File: src/rtl/bottle_pkg.sv
// Shared types and BCD helpers for the pill-bottling sequencer.
package bottle_pkg;

  typedef enum logic [2:0] {
    ST_IDLE,
    ST_DISPENSE,
    ST_GAP,
    ST_ADVANCE,
    ST_DONE,
    ST_ERR
  } state_e;

  typedef logic [3:0] bcd_t;

  localparam bcd_t BCD_MAX_DIGIT = 4'd9;
  localparam int   CNT_W         = 16;

  // Two-digit BCD increment; holds at 99 so the count can never leave BCD range.
  function automatic logic [7:0] bcd2_inc(input logic [7:0] v);
    bcd_t lo;
    bcd_t hi;
    lo = v[3:0];
    hi = v[7:4];
    if (lo == BCD_MAX_DIGIT && hi == BCD_MAX_DIGIT) begin
      return v;
    end
    if (lo >= BCD_MAX_DIGIT) begin
      lo = 4'd0;
      hi = hi + 4'd1;
    end else begin
      lo = lo + 4'd1;
    end
    return {hi, lo};
  endfunction

  function automatic logic cfg_valid(input logic [7:0] max_v, input logic [7:0] tgt_v);
    return (max_v[3:0] <= BCD_MAX_DIGIT) && (max_v[7:4] <= BCD_MAX_DIGIT) &&
           (tgt_v[3:0] <= BCD_MAX_DIGIT) && (tgt_v[7:4] <= BCD_MAX_DIGIT) &&
           (max_v != 8'h00) && (tgt_v != 8'h00);
  endfunction

endpackage

File: src/rtl/bottle_fill_ctrl_bcd2_counter.sv
// Two-digit BCD counter with synchronous clear (clear wins over increment).
module bcd2_counter
  import bottle_pkg::*;
(
  input  logic       clk_i,
  input  logic       rst_ni,
  input  logic       clr_i,
  input  logic       inc_i,
  output logic [7:0] val_o
);

  logic [7:0] val_q;
  logic [7:0] val_d;

  always_comb begin
    val_d = val_q;
    if (clr_i) begin
      val_d = 8'h00;
    end else if (inc_i) begin
      val_d = bcd2_inc(val_q);
    end
  end

  always_ff @(posedge clk_i or negedge rst_ni) begin
    if (!rst_ni) begin
      val_q <= 8'h00;
    end else begin
      val_q <= val_d;
    end
  end

  assign val_o = val_q;

endmodule

File: src/rtl/bottle_fill_ctrl.sv
// Pill-bottling sequencer: drops pills into a bottle up to a BCD count, then
// advances the conveyor, repeating until the target number of bottles is filled.
//
// state    | meaning
// IDLE     | waiting for start; EN_set clears counts
// DISPENSE | one-cycle pill drop strobe
// GAP      | idle spacing between consecutive pills
// ADVANCE  | conveyor driven to bring the next bottle
// DONE     | run complete, allFull asserted
// ERR      | invalid configuration, waits for EN_set
module bottle_fill_ctrl
  import bottle_pkg::*;
#(
  parameter int PILL_GAP    = 4,
  parameter int MOVE_CYCLES = 8
) (
  input  logic       CLK,
  input  logic       RST_N,
  input  logic       isWork,
  input  logic       EN_set,
  input  logic       start,
  input  logic       pause,
  input  logic [3:0] maxL,
  input  logic [3:0] maxH,
  input  logic [3:0] tgtL,
  input  logic [3:0] tgtH,
  output logic       pill_drop,
  output logic       conveyor_move,
  output logic [3:0] nowL,
  output logic [3:0] nowH,
  output logic [3:0] seqL,
  output logic [3:0] seqH,
  output logic       allFull,
  output logic       err
);

  state_e           state_q;
  logic [CNT_W-1:0] cnt_q;
  logic [7:0]       max_q;
  logic [7:0]       tgt_q;
  logic             pill_drop_q;
  logic             move_q;
  logic             full_q;
  logic             err_q;

  logic [7:0] pill_val;
  logic [7:0] seq_val;
  logic [7:0] pill_next;
  logic [7:0] seq_next;
  logic       run;
  logic       cnt_zero;
  logic       cfg_ok;
  logic       cnt_clear;
  logic       pill_clr;
  logic       pill_inc;
  logic       seq_clr;
  logic       seq_inc;

  // Count strobes are gated by run so that pause and !isWork leave counts untouched.
  always_comb begin
    run       = isWork && !pause;
    cnt_zero  = (cnt_q == '0);
    cfg_ok    = cfg_valid({maxH, maxL}, {tgtH, tgtL});
    pill_next = bcd2_inc(pill_val);
    seq_next  = bcd2_inc(seq_val);
    cnt_clear = 1'b0;
    if (state_q == ST_IDLE || state_q == ST_DONE) begin
      cnt_clear = EN_set || (start && cfg_ok);
    end else if (state_q == ST_ERR) begin
      cnt_clear = EN_set;
    end
    pill_clr = run && (cnt_clear || (state_q == ST_ADVANCE && cnt_zero));
    pill_inc = run && (state_q == ST_DISPENSE);
    seq_clr  = run && cnt_clear;
    seq_inc  = run && (state_q == ST_ADVANCE) && cnt_zero;
  end

  bcd2_counter u_pill_cnt (
    .clk_i  (CLK),
    .rst_ni (RST_N),
    .clr_i  (pill_clr),
    .inc_i  (pill_inc),
    .val_o  (pill_val)
  );

  bcd2_counter u_seq_cnt (
    .clk_i  (CLK),
    .rst_ni (RST_N),
    .clr_i  (seq_clr),
    .inc_i  (seq_inc),
    .val_o  (seq_val)
  );

  always_ff @(posedge CLK or negedge RST_N) begin
    if (!RST_N) begin
      state_q     <= ST_IDLE;
      cnt_q       <= '0;
      max_q       <= 8'h00;
      tgt_q       <= 8'h00;
      pill_drop_q <= 1'b0;
      move_q      <= 1'b0;
      full_q      <= 1'b0;
      err_q       <= 1'b0;
    end else if (!isWork) begin
      state_q     <= ST_IDLE;
      pill_drop_q <= 1'b0;
      move_q      <= 1'b0;
      full_q      <= 1'b0;
      err_q       <= 1'b0;
    end else if (pause) begin
      pill_drop_q <= 1'b0;
      move_q      <= 1'b0;
    end else begin
      pill_drop_q <= 1'b0;
      move_q      <= 1'b0;
      case (state_q)
        ST_IDLE, ST_DONE: begin
          if (EN_set) begin
            state_q <= ST_IDLE;
            full_q  <= 1'b0;
          end else if (start) begin
            max_q  <= {maxH, maxL};
            tgt_q  <= {tgtH, tgtL};
            full_q <= 1'b0;
            if (cfg_ok) begin
              state_q     <= ST_DISPENSE;
              pill_drop_q <= 1'b1;
            end else begin
              state_q <= ST_ERR;
              err_q   <= 1'b1;
            end
          end
        end
        ST_DISPENSE: begin
          if (pill_next == max_q) begin
            state_q <= ST_ADVANCE;
            cnt_q   <= CNT_W'(MOVE_CYCLES - 1);
            move_q  <= 1'b1;
          end else begin
            state_q <= ST_GAP;
            cnt_q   <= CNT_W'(PILL_GAP - 1);
          end
        end
        ST_GAP: begin
          if (cnt_zero) begin
            state_q     <= ST_DISPENSE;
            pill_drop_q <= 1'b1;
          end else begin
            cnt_q <= cnt_q - 1'b1;
          end
        end
        ST_ADVANCE: begin
          if (cnt_zero) begin
            if (seq_next == tgt_q) begin
              state_q <= ST_DONE;
              full_q  <= 1'b1;
            end else begin
              state_q     <= ST_DISPENSE;
              pill_drop_q <= 1'b1;
            end
          end else begin
            cnt_q  <= cnt_q - 1'b1;
            move_q <= 1'b1;
          end
        end
        ST_ERR: begin
          if (EN_set) begin
            state_q <= ST_IDLE;
            err_q   <= 1'b0;
          end
        end
        default: begin
          state_q <= ST_IDLE;
        end
      endcase
    end
  end

  assign pill_drop     = pill_drop_q;
  assign conveyor_move = move_q;
  assign allFull       = full_q;
  assign err           = err_q;
  assign nowL          = pill_val[3:0];
  assign nowH          = pill_val[7:4];
  assign seqL          = seq_val[3:0];
  assign seqH          = seq_val[7:4];

endmodule

File: config.mk
export PLATFORM = asap7
export DESIGN_NAME = bottle_fill_ctrl
export DESIGN_NICKNAME = d
export VERILOG_FILES = /design/src/rtl/bottle_pkg.sv /design/src/rtl/bottle_fill_ctrl_bcd2_counter.sv /design/src/rtl/bottle_fill_ctrl.sv
export SDC_FILE = /design/constraint.sdc
export NUM_CORES = 1
export LEC_CHECK = 0
export BUFFER_PORTS_ARGS = -buffer_cell BUFx2_ASAP7_75t_R
export CORE_ASPECT_RATIO = 0.6
export CORE_MARGIN = 2
export CORE_UTILIZATION = 45
export CORNER = BC
export DETAILED_ROUTE_END_ITERATION = 16
export PLACE_DENSITY = 0.77
export SETUP_SLACK_MARGIN = 2.0
export SLEW_MARGIN = 20
export SYNTH_ARGS = -nofsm -noshare
export SYNTH_HDL_FRONTEND = slang
export SYNTH_SLANG_ARGS = --single-unit
File: constraint.sdc
# times in ps, capacitances in fF
create_clock -name CLK -period 580 [get_ports CLK]
set_clock_uncertainty 5 [all_clocks]
set_input_delay 29 -clock CLK [delete_from_list [all_inputs] [get_ports CLK]]
set_output_delay 29 -clock CLK [all_outputs]
set_load 1 [all_outputs]
* After elaboration in Yosys (flattened, before gate mapping)
Cells that the tools add are included.
** Storage, ports and cells
- Register bits after elaboration :: 55
- Bits of input ports :: 22
- Output and inout bits :: 20
- Logic and storage cells :: 143
** Cells by class
- $add $sub $neg :: 5
- Magnitude comparators :: 6
- Equal/unequal tests :: 23
- Muxes and demuxes :: 64
- Bitwise gates (word level) :: 2
- Reduce and logical (&&, ||, !) cells :: 33
** Operator list (number)
- $mux W8 :: 10
- $mux W1 :: 33
- $pmux W16 S2 :: 1
- $mux W3 :: 10
- $ne A3 B3 Y1 const B :: 6
- $add A4 B1 Y4 const B :: 4
- $eq A4 B4 Y1 const B :: 4
- $eq A8 B8 Y1 :: 2
- $le A4 B4 Y1 const B :: 4
- $logic_not A16 Y1 :: 1
- $mux W16 :: 1
- $mux W4 :: 4
- $reduce_bool A8 Y1 :: 2
- $sub A16 B1 Y16 const B :: 1
- $logic_and A1 B1 Y1 :: 15
- $pmux W3 S5 :: 1
- $reduce_and A5 Y1 :: 3
- $ge A4 B4 Y1 const B :: 2
- $eq A3 B2 Y1 const B :: 2
- $eq A3 B3 Y1 const B :: 2
- $ne A3 B1 Y1 const B :: 2
- $pmux W1 S2 :: 3
- $reduce_and A6 Y1 :: 1
- $reduce_bool A2 Y1 :: 3
- 11 further kinds :: 16

* Depth between registers and ports, before layout
Gate-level depths: netlist of the first run.
- Depth after elaboration :: 15
- Gate-level depth with buffers :: 10

* By module
Synthesis of the first run repeated with hierarchy kept, for this count alone.
** Unflattened totals
- Cells, all modules :: 417
- Area, all modules :: 57.226 µm²
** By module, submodules not included
- bottle_fill_ctrl :: times used 1, cells each 311, area each 42.676 µm², sequential area each 14.784 µm²
- bcd2_counter :: times used 2, cells each 53, area each 7.275 µm², sequential area each 3.033 µm²

* Worst setup path after synthesis of the first run
No wires, ideal clock.
- Kind :: reg-to-reg
- Start point :: reg cnt_q[0]
- End point :: reg u_seq_cnt.val_q[1], in the netlist u_seq_cnt.val_o[1]
- Library setup time :: 14.6 ps
- Data arrival time :: 251.2 ps
- Required time :: 560.4 ps
- Slack :: 309.2 ps
- Stages on the path, launching flop included :: 9
- Path buffers :: 0
- Period minus slack after synthesis :: 270.8 ps
- Cells stage by stage :: DFFASRHQNx1 AND5x2 AND4x2 AND5x2 AND5x2 AND3x4 AND4x1 AO21x1 AND2x2
** Between the ends
- Longest elaborated chain between the ends :: 3
** RTL lines
- start: declaration :: line bottle_fill_ctrl.sv:38 : logic [CNT_W-1:0] cnt_q;
- start signal: assignment :: line bottle_fill_ctrl.sv:137 : cnt_q <= CNT_W'(MOVE_CYCLES - 1);
- start signal: assignment :: line bottle_fill_ctrl.sv:141 : cnt_q <= CNT_W'(PILL_GAP - 1);
- start signal: assignment :: line bottle_fill_ctrl.sv:149 : cnt_q <= cnt_q - 1'b1;
- $logic_not A16 Y1 :: line bottle_fill_ctrl.sv:62 : cnt_zero = (cnt_q == '0);
- $logic_and A1 B1 Y1 :: line bottle_fill_ctrl.sv:75 : seq_inc = run && (state_q == ST_ADVANCE) && cnt_zero;
- $reduce_bool A2 Y1 (no source line)
- end signal: assignment :: line bottle_fill_ctrl_bcd2_counter.sv:28 : val_q <= val_d;
- end: declaration :: line bottle_fill_ctrl_bcd2_counter.sv:12 : logic [7:0] val_q;
Every way passes these cells.
A chain may end at the register's enable or synchronous reset.

* Final worst setup path of the first run
- Start point :: reg cnt_q[0]
- End point :: reg cnt_q[1]
** Between the ends
- Longest elaborated chain between the ends :: 3
** RTL lines (line)
- $sub A16 B1 Y16 / $logic_not A16 Y1 (equally long branches) :: bottle_fill_ctrl.sv:149, bottle_fill_ctrl.sv:162, bottle_fill_ctrl.sv:62
- $mux W16 / $ne A2 B2 Y1 (equally long branches)
- $pmux W16 S2 / $reduce_and A4 Y1 (equally long branches)
Parallel ways exist; a longest one is shown, timed or not. The select of a mux whose other input is x is not followed.

==> results of run 1 <==
## placed cells by master (no fill, tap or decap), types with 2 or more instances in the layout
| master | n |
|---|---|
| AND2x2 | 20 |
| AND3x1 | 22 |
| AND4x1 | 10 |
| AND4x2 | 4 |
| AND5x1 | 3 |
| AND5x2 | 3 |
| AO21x1 | 47 |
| AO221x1 | 3 |
| AO32x1 | 8 |
| AOI211x1 | 2 |
| AOI21x1 | 9 |
| AOI221x1 | 2 |
| BUFx2 | 56 |
| BUFx4 | 5 |
| DFFASRHQNx1 | 55 |
| INVx1 | 49 |
| INVx3 | 2 |
| NAND2x1 | 20 |
| NAND3x1 | 2 |
| NOR2x1 | 30 |
| OA211x2 | 10 |
| OA21x2 | 22 |
| OAI21x1 | 7 |
| OAI22x1 | 3 |
| OR2x2 | 5 |
| OR3x1 | 16 |
| OR4x1 | 8 |
| OR5x1 | 5 |
| TIEHIx1 | 55 |
| XNOR2x2 | 12 |
| XOR2x2 | 3 |
## power groups by stage
stage | combinational, mW | clock, mW | sequential [mW]
after floorplan | 0.128 | 0 | 0.192
after global placement | 0.140 | 0 | 0.201
after detailed placement | 0.143 | 0 | 0.202
after CTS | 0.146 | 0.0739 | 0.198
after global routing | 0.153 | 0.0783 | 0.201
final | 0.147 | 0.0726 | 0.198
## repair_timing
item                                    CTS  global route
endpoints found under the setup margin    0             0
setup buffers                             0             0
hold endpoints to repair                 15             0
hold buffers                             15             0
## layout make-up
cell class              count  share of cell area
clock inverters             3             0.00376
well taps                  60              0.0282
tie cells                  55              0.0388
repair buffers             57              0.0691
clock buffers               5             0.00822
flip-flops and latches     55               0.336
inverters                  50              0.0355
multi-input cells         283               0.480
## flip-flops by register name, summed over array words and instances, names as in the netlist
| name | count |
|---|---|
| cnt_q | 16 |
| max_q | 8 |
| tgt_q | 8 |
| u_pill_cnt.val_o | 8 |
| u_seq_cnt.val_o | 8 |
| state_q | 3 |
| allFull | 1 |
| conveyor_move | 1 |
| err | 1 |
| pill_drop | 1 |
## worst max-delay path, stage by stage (launching register included)
cell and delay (ps):
DFFASRHQNx1 57, AND5x2 34, AND3x1 27, AND5x1 37, AND4x2 34, AOI21x1 29, BUFx10 33, NAND2x2 17
OR3x1 17, OA21x2 16
## path summary, 6_finish.rpt
check / startpoint / to / slack, ps
worst min-delay path: RST_N / tgt_q[2] / 0.8
worst min register to register: cnt_q[15] / cnt_q[15] / 37
worst max-delay path: cnt_q[0] / cnt_q[1] / 260
max in group asynchronous: RST_N / cnt_q[5] / 512
worst max register to register: cnt_q[0] / cnt_q[1] / 260
min in group CLK: tgtH[0] / tgt_q[4] / 2
## routing by layer
layer | up-vias | GRT usage | part of all wire
M5 | 0 | 0.00935 | 0.015
M7 | - | 0 | 0
M2 | 2306 | 0.165 | 0.40
M3 | 360 | 0.113 | 0.44
M4 | 22 | 0.0256 | 0.15
M6 | 0 | 0 | 0
M1 | 1572 | - | -
## logic make-up (layout without fill, tap and decap cells)
kind of cell              Yosys count  count (layout)
AOI/OAI and AO/OA                 116             116
xor gates and xnor gates           16              16
buffers and inverters              69             115
DFF                                55              55
other                               1              55
and+or+nand+nor                   151             151
==> results.md, run 1 <==
* First-pass GRT wire length at 1.89 mm
* IO Pins at 42
* Synth Flop Type: DFFASRHQNx1
* Static Leak at 32.1 nW
* Req. time, crit path at 611 ps
* Iteration-0 DRC Markers at 113
* Post-route insts no fill at 568
* Max rail drop VDD at 1.81 mV
* Pins Over Slew Limit at 0
* Post-layout nets at 529
* M2 WL at 475 microns
* Initial Util at 0.475
* Pin count of the biggest net entering global routing at 56
* Synth unique cells at 40
* Vias at 4260
* Total CTS buffers at 5
* Vias/cell at 7.50
* NetSw at 0.158 mW
* Row cnt at 30
* Clock Power Share at 0.174
* YS warnings at 1
* Synth top area share at 0.383
* M3 wire length at 525 microns
* ANT nets after route at 0
* Hold Path Class: in2async
* M4 wire len at 176 microns
* WHS at 0.822 ps
* Worst reg2reg path depth at 9
* Post-synthesis adder-cell area fraction at 0
* Worst Path Max Fanout at 14
* Max_slew headroom at 0.324
* Layout Utilization at 0.541
* CP Class: reg2reg
* Top post-synthesis cells by count: 55 x DFFASRHQNx1, 49 x INVx1, 47 x AO21x1
* Worst skew pair latency at 46 ps
* Net Sw Frac at 0.379
* Total track usage at 0.0640
* Cell Area, Synth at 54.5 sq um
* Vias in the first global route at 3774
* CTS sink count at 55
* Final setup TNS at 0 ps
* Internal power at 0.260 mW
* Fin. Hold Viols at 0
* Pwr per Cell Area at 6730 nW/um^2
* Die H at 12.5 microns
* Die area at 228 sq um
* Crit path launch type: flip-flop
* Final setup vio count at 0
* Worst Tran Pin Value at 216 ps
* CTS tree: done
* Largest family of logic cells by synthesized area: simple AND/OR/NAND/NOR gates
* Clk slew on worst S/H paths at 25 ps
* Simple-gate share of the synthesized area at 0.272
* Routed WL at 1.20 mm
* Avg WL per Cell at 2.10 microns
* Routability Congestion at 0.558
* Multi-input gate area at 29.8 sq um
* Area grow syn2layout at 13.9%
* Core box area at 115 sq um
* Drt first pass iters at 4
* Achievable Freq at 3120 MHz
* Fillers at 607
* Status: complete, no violations
* Die Wd at 18.2 microns
* Fraction of layout instances using a drive strength above 1 at 0.295
* Period minus WS final at 320 ps
* HPWL after DPL at 908 microns
* Async SR Flop Fraction at 1.00
* CP Capture Type: flip-flop
* #FFs+latches synth at 55
* Total Power at 0.418 mW
* Clock Path Buffers at 2
* Diode count at 0
* Final Cycle Share at 0.552
* Critical Path AT at 352 ps
* IO Port Bufs at 41
* Synth Instances at 408
* Grt ovf at 0
* Synth area leaders: DFFASRHQNx1 38%, AO21x1 7.6%, NOR2x1 4.8%
* Placed cell area at 60.2 sq um
* Xor/xnor share of the synthesized area at 0.0474
* Compound-gate portion of the synthesized area at 0.228
* H-tree Lvls at 2
* Max-cap viol count at 0
* Comb power frac at 0.352
* DRC errors left at 0
* Placed insts at 545
* Register area share after synthesis at 0.383
* Most frequent cell after synthesis: DFFASRHQNx1
* RSZ-0062 raised after global routing: false
* Root Buffer: BUFx4
* Area leader, netlist: DFFASRHQNx1
* Post-route cell area at 62.1 sq um
* Share of total power in sequential cells at 0.475
* Sequential cell area at 20.8 sq um
* PostCTS Resize Cnt at 0
* Worst slack at placement at 266 ps
* Worst setup margin at 260 ps
* Mapped Avg Cell Area at 0.133 sq um
Power figures use the tool's default switching activity.
==> run 2, diff against run 1 <==
PLACE_DENSITY = 0.8   (was 0.77)
clock period = 290 ps   (was 580 ps; I/O delays follow)
==> results.md, run 2 (synthesis results as in run 1) <==
* Worst reg2reg path depth at 9 (unchanged)
* Share of total power in sequential cells at 0.428 (-0.047)
* Slowest-stage cell, CP: DFFASRHQNx1
* Status: finished, violations left
* Commonest non-fill, non-tap cell in the layout: BUFx2
* Reg-to-reg setup timing slack at 8 ps (-251 ps)
* IO Pins at 42 (unchanged)
* Fin. Hold Viols at 1 (+1)
* Max_slew headroom at 0.368 (+0.0436)
* CP Class: reg2reg
* Worst Tran Pin Value at 202 ps (-14.0 ps)
* Vias/cell at 7.37 (-1.8%)
* Row cnt at 30 (unchanged)
* First-pass GRT wire length at 1.98 mm (+4.3%)
* Worst Path Max Fanout at 12 (-2)
* Routability Congestion at 0.578 (+3.6%)
* Crit path launch type: flip-flop
* Vias in the first global route at 3941 (+4.4%)
* WHS at -0.490 ps (-1.31 ps)
* Post-route insts no fill at 611 (+7.6%)
* Pins Over Slew Limit at 0 (unchanged)
* Die Wd at 18.2 microns (unchanged)
* CP peak stage delay at 58 ps (about the same)
* M2 WL at 492 microns (+3.6%)
* Grt ovf at 0 (unchanged)
* H-tree Lvls at 2 (unchanged)
* Internal power at 0.580 mW (+120%)
* M4 wire len at 177 microns (+0.57%)
* Core box area at 115 sq um (unchanged)
* IO Port Bufs at 41 (unchanged)
* Die area at 228 sq um (unchanged)
* CTS sink count at 55 (unchanged)
* Placed cell area at 61.7 sq um (+2.5%)
* Top delay family on crit path: simple AND/OR/NAND/NOR gates
* Post-route cell area at 65.7 sq um (+5.9%)
* ANT nets after route at 0 (unchanged)
* Final setup TNS at 0 ps (unchanged)
* Root Buffer: BUFx4
* Pin count of the biggest net entering global routing at 56 (unchanged)
* Comb power frac at 0.377 (+0.025)
* Total track usage at 0.0661 (+0.00215)
* RSZ-0062 raised after global routing: false
* Iteration-0 DRC Markers at 105 (-7.1%)
* Drt first pass iters at 3 (-1)
* Max FFs per register at 16 (unchanged)
* M3 wire length at 540 microns (+2.9%)
* Period minus WS final at 282 ps (-38.5 ps)
* Clk slew on worst S/H paths at 22 ps (-3 ps)
* Clock Path Buffers at 2 (unchanged)
* Total CTS buffers at 5 (unchanged)
* Fillers at 565 (-6.9%)
* Post-layout nets at 572 (+8.1%)
* Crit-path cells: BUFx6f, INVx2, AND5x1, OR4x1, AND4x1, AND5x1, AO21x1, AND4x1, OA211x2
* Area grow syn2layout at 20.7%
* Top reg by flops: cnt_q
* Diode count at 0 (unchanged)
* Worst r2r dst: allFull
* Net Sw Frac at 0.356 (-0.0224)
* Hold Path Class: in2async
* Static Leak at 35.7 nW (+11%)
* Final Cycle Share at 0.971 (+0.419)
* DRC errors left at 0 (unchanged)
* Critical path launch point: u_seq_cnt.val_o[0]
* Die H at 12.5 microns (unchanged)
* Critical Path AT at 312 ps (-40 ps)
* Max rail drop VDD at 4.49 mV (+150%)
* Final setup vio count at 0 (unchanged)
* Placed insts at 562 (+3.1%)
* Pwr per Cell Area at 13700 nW/um^2 (+100%)
* Fraction of layout instances using a drive strength above 1 at 0.350 (+0.0550)
* Initial Util at 0.475 (unchanged)
* Vias at 4501 (+5.7%)
* Violated checks: negative hold slack
* Avg WL per Cell at 2.01 microns (-4.2%)
* Worst skew pair latency at 46 ps (about the same)
* Worst path buffer plus inverter count at 2 (+1)
* Achievable Freq at 3550 MHz (+14%)
* Max-cap viol count at 0 (unchanged)
* Routed WL at 1.23 mm (+3.0%)
* NetSw at 0.321 mW (+100%)
* CTS tree: done
* R2R Path Start: u_seq_cnt.val_o[0]
* HPWL after DPL at 930 microns (+2.3%)
* Clock Power Share at 0.195 (+0.021)
* Most frequent cells in the layout: 80 x BUFx2, 55 x DFFASRHQNx1, 55 x TIEHIx1, 49 x INVx1, 47 x AO21x1
* Req. time, crit path at 320 ps (-291 ps)
* CP Capture Type: flip-flop
[run 2: through the flow]
stage	total power, mW	utilization	setup slack (ps)
detailed placement	0.706	0.538	10.7
floorplan	0.641	-	19.2
finish	0.901	0.573	8.37
global route	0.928	0.573	1.88
CTS	0.891	0.571	6.74
global placement	0.700	0.538	12.0
[run 2: layout make-up]
cell class / instances / area (sq um) / area share
multi-input cells: 283 / 29.8 / 0.454
flip-flops and latches: 55 / 20.8 / 0.317
repair buffers: 100 / 7.70 / 0.117
tie cells: 55 / 2.41 / 0.0366
inverters: 50 / 2.20 / 0.0335
well taps: 60 / 1.75 / 0.0266
clock buffers: 7 / 0.919 / 0.0140
clock inverters: 1 / 0.0729 / 0.00111
[run 2: power by group through the flow]
stage	Sequential, mW	Clock (mW)	Combinational (mW)
finish	0.386	0.175	0.339
global route	0.390	0.184	0.354
CTS	0.385	0.177	0.329
detailed placement	0.392	0	0.314
global placement	0.391	0	0.309
floorplan	0.385	0	0.256
[run 2: how the worst max path moves through the flow]
stage / endpoint / slack [ps] / cells past startpoint
floorplan: u_seq_cnt.val_o[1] / 19 / 8
global placement: u_seq_cnt.val_o[1] / 12 / 8
detailed placement: u_seq_cnt.val_o[1] / 11 / 8
CTS: u_seq_cnt.val_o[1] / 7 / 8
global route: u_seq_cnt.val_o[1] / 2 / 9
finish: allFull / 8 / 9
[run 2: repair_timing]
| action | in CTS | in global routing |
|---|---|---|
| endpoints found under the hold margin | 22 | 1 |
| resized for setup | 0 | 0 |
| setup endpoints to repair | 0 | 1 |
| hold buffers | 38 | 1 |
| setup buffers | 0 | 2 |
[run 2: routing by layer]
metal	vias up	track usage	part of all wire
M1	1657	-	-
M2	2433	0.168	0.40
M3	388	0.119	0.44
M4	23	0.0270	0.14
M5	0	0.00862	0.016
M6	0	0	0
M7	-	0	0
==> run 3, diff against run 2 <==
BUFFER_PORTS_ARGS = -buffer_cell BUFx4_ASAP7_75t_R   (was -buffer_cell BUFx2_ASAP7_75t_R)
CORE_UTILIZATION = 54   (was 45)
PLACE_DENSITY = 0.9   (was 0.8)
==> results.md, run 3 (synthesis results as in run 1) <==
* Status: complete, no violations
* Most Frequent Cell on Critical Path: AND5x2
* Vias at 4477 (-0.53%)
* Row cnt at 28 (-6.7%)
* Net Sw Frac at 0.356 (about the same)
* PostCTS Resize Cnt at 0 (unchanged)
* Internal power at 0.568 mW (-2.1%)
* Routed WL at 1.23 mm (about the same)
* Clk slew on worst S/H paths at 23 ps (about the same)
* H-tree Lvls at 2 (unchanged)
* Fraction of layout instances using a drive strength above 1 at 0.344 (-0.00595)
* DRC errors left at 0 (unchanged)
* Pwr per Cell Area at 13300 nW/um^2 (-2.9%)
* Req. time, crit path at 317 ps (-3 ps)
* Multi-input gate area at 29.8 sq um (unchanged)
* Period minus WS final at 281 ps (-1.10 ps)
* Worst path buffer plus inverter count at 0 (-2)
* Crit-path cells: AND5x2, AND4x2, AND5x2, AND5x2, AND3x4, AND4x1, AO21x1, AND2x2
* Grt ovf at 0 (unchanged)
* Worst Path Max Fanout at 6 (-6)
* Top Usage Layer GRT: M2
* Hold Crit Start: isWork
* Max_slew headroom at 0.365 (-0.00225)
* Achievable Freq at 3560 MHz (+0.39%)
* Post-layout nets at 567 (-0.87%)
* First-pass GRT wire length at 1.98 mm (+0.40%)
* Critical Path AT at 308 ps (-4 ps)
* Pins Over Slew Limit at 0 (unchanged)
* CP Class: reg2reg
* Max FFs per register at 16 (unchanged)
* Fillers at 446 (-21%)
* Clock Path Buffers at 2 (unchanged)
* Total track usage at 0.0753 (+0.00913)
* Max-cap viol count at 0 (unchanged)
* Clock Power Share at 0.186 (-0.009)
* Initial Util at 0.558 (+0.0829)
* M4 Use GR at 0.0320 (+0.00502)
* Worst reg2reg path depth at 8 (-1)
* Static Leak at 36.8 nW (+3.1%)
* Final setup vio count at 0 (unchanged)
* IO Pins at 42 (unchanged)
* Avg WL per Cell at 2.04 microns (+1.4%)
* Vias in the first global route at 4011 (+1.8%)
* Post-route insts no fill at 602 (-1.5%)
* NetSw at 0.314 mW (-2.1%)
* IO Port Bufs at 41 (unchanged)
* Area grow syn2layout at 21.7%
* Top delay family on crit path: simple AND/OR/NAND/NOR gates
* CP peak stage delay at 52 ps (-6 ps)
* Final Cycle Share at 0.967 (-0.00381)
* Die Wd at 17.0 microns (-6.8%)
* Hold depth at 3
* Pin count of the biggest net entering global routing at 56 (unchanged)
* RSZ-0062 raised after global routing: false
* Drt first pass iters at 4 (+1)
* Die H at 11.8 microns (-5.9%)
* Sequential cell area at 20.8 sq um (unchanged)
* Hold worst-path end: state_q[2]
* Iteration-0 DRC Markers at 189 (+80%)
* ANT nets after route at 0 (unchanged)
* Root Buffer: BUFx4
* Routability Congestion at 0.630 (+8.9%)
* Worst Tran Pin Value at 203 ps (+0.721 ps)
* Crit path launch type: flip-flop
* Slowest-stage cell, CP: DFFASRHQNx1
* Die area at 200 sq um (-12%)
* HPWL after DPL at 927 microns (-0.31%)
* Fin. Hold Viols at 0 (-1)
* Total CTS buffers at 5 (unchanged)
* Reg-to-reg setup timing slack at 9 ps (about the same)
* CP Capture Type: flip-flop
* Vias/cell at 7.44 (+0.95%)
* Hold Path Class: in2reg
* Top reg by flops: cnt_q
* Most frequent cells in the layout: 55 x DFFASRHQNx1, 55 x TIEHIx1, 49 x INVx1, 47 x AO21x1, 46 x BUFx4
* CTS tree: done
* Diode count at 0 (unchanged)
* Worst r2r dst: u_seq_cnt.val_o[1]
* R2R Path Start: cnt_q[2]
* Worst skew pair latency at 45 ps (about the same)
* Final setup TNS at 0 ps (unchanged)
* Global Route M3 Usage at 0.138 (+0.0197)
* Max rail drop VDD at 3.88 mV (-14%)
* Comb power frac at 0.377 (about the same)
* Core box area at 97.6 sq um (-15%)
* M2 usage at 0.186 (+0.0180)
* Placed insts at 559 (-0.53%)
* CTS sink count at 55 (unchanged)
* Share of total power in sequential cells at 0.438 (+0.010)
==> run 3: cell count changes in the layout (fill, tap and decap cells not counted) <==
cell and delta:
BUFx2 -44, BUFx3 +1, BUFx4 +41, BUFx6f -1
BUFx8 -1, INVx3 -1
==> run 3: repair_timing <==
| item | in CTS | in global routing |
|---|---|---|
| endpoints found under the setup margin | 0 | 1 |
| hold endpoints to repair | 76 | 0 |
| hold buffers | 34 | 0 |
| setup buffers | 0 | 1 |
==> run 3: metrics by stage <==
stage | worst slack (ps) | util | hold WS [ps] | power, mW | instance area [sq um]
after floorplan | 19.2 | - | -7.40 | 0.641 | 56.8
after global placement | 13.5 | 0.644 | 30.4 | 0.698 | 62.8
after detailed placement | 11.5 | 0.644 | 30.6 | 0.706 | 62.8
after CTS | 6.99 | 0.678 | 1.55 | 0.874 | 66.2
after global routing | 4.70 | 0.679 | 1.77 | 0.908 | 66.3
final | 9.48 | 0.679 | 3.53 | 0.882 | 66.3
==> run 3: worst max path at each step <==
| stage | cells after the start | end | start |
|---|---|---|---|
| floorplan | 8 | u_seq_cnt.val_o[1] | cnt_q[0] |
| global placement | 8 | u_seq_cnt.val_o[1] | cnt_q[0] |
| detailed placement | 8 | u_seq_cnt.val_o[1] | cnt_q[0] |
| CTS | 8 | u_seq_cnt.val_o[1] | cnt_q[0] |
| global route | 8 | u_seq_cnt.val_o[1] | cnt_q[2] |
| finish | 8 | u_seq_cnt.val_o[1] | cnt_q[2] |
==> run 3: layer usage <==
metal	part of all wire	wire, microns	up-vias
M7	0	0	-
M6	0	0	0
M5	0.014	17	0
M4	0.17	204	25
M3	0.45	552	390
M2	0.37	456	2415
M1	-	-	1647
==> run 3: layout make-up <==
cell class,instances,area share
clock buffer,8,0.0134
sequential,55,0.315
inverter,50,0.0332
multi-input combinational,283,0.450
timing repair buffer,95,0.128
tie,55,0.0363
tap,56,0.0246
==> run 3: power by group through the flow <==
stage | clock network (mW) | logic (mW) | registers, mW
final | 0.164 | 0.332 | 0.386
after global routing | 0.172 | 0.347 | 0.389
after CTS | 0.164 | 0.324 | 0.386
after detailed placement | 0 | 0.313 | 0.392
after global placement | 0 | 0.308 | 0.390
after floorplan | 0 | 0.256 | 0.385
==> run 3: tightest hold or removal path, cell delays in order <==
cell and delay [ps]:
BUFx2 11, BUFx4 20, AO32x1 19
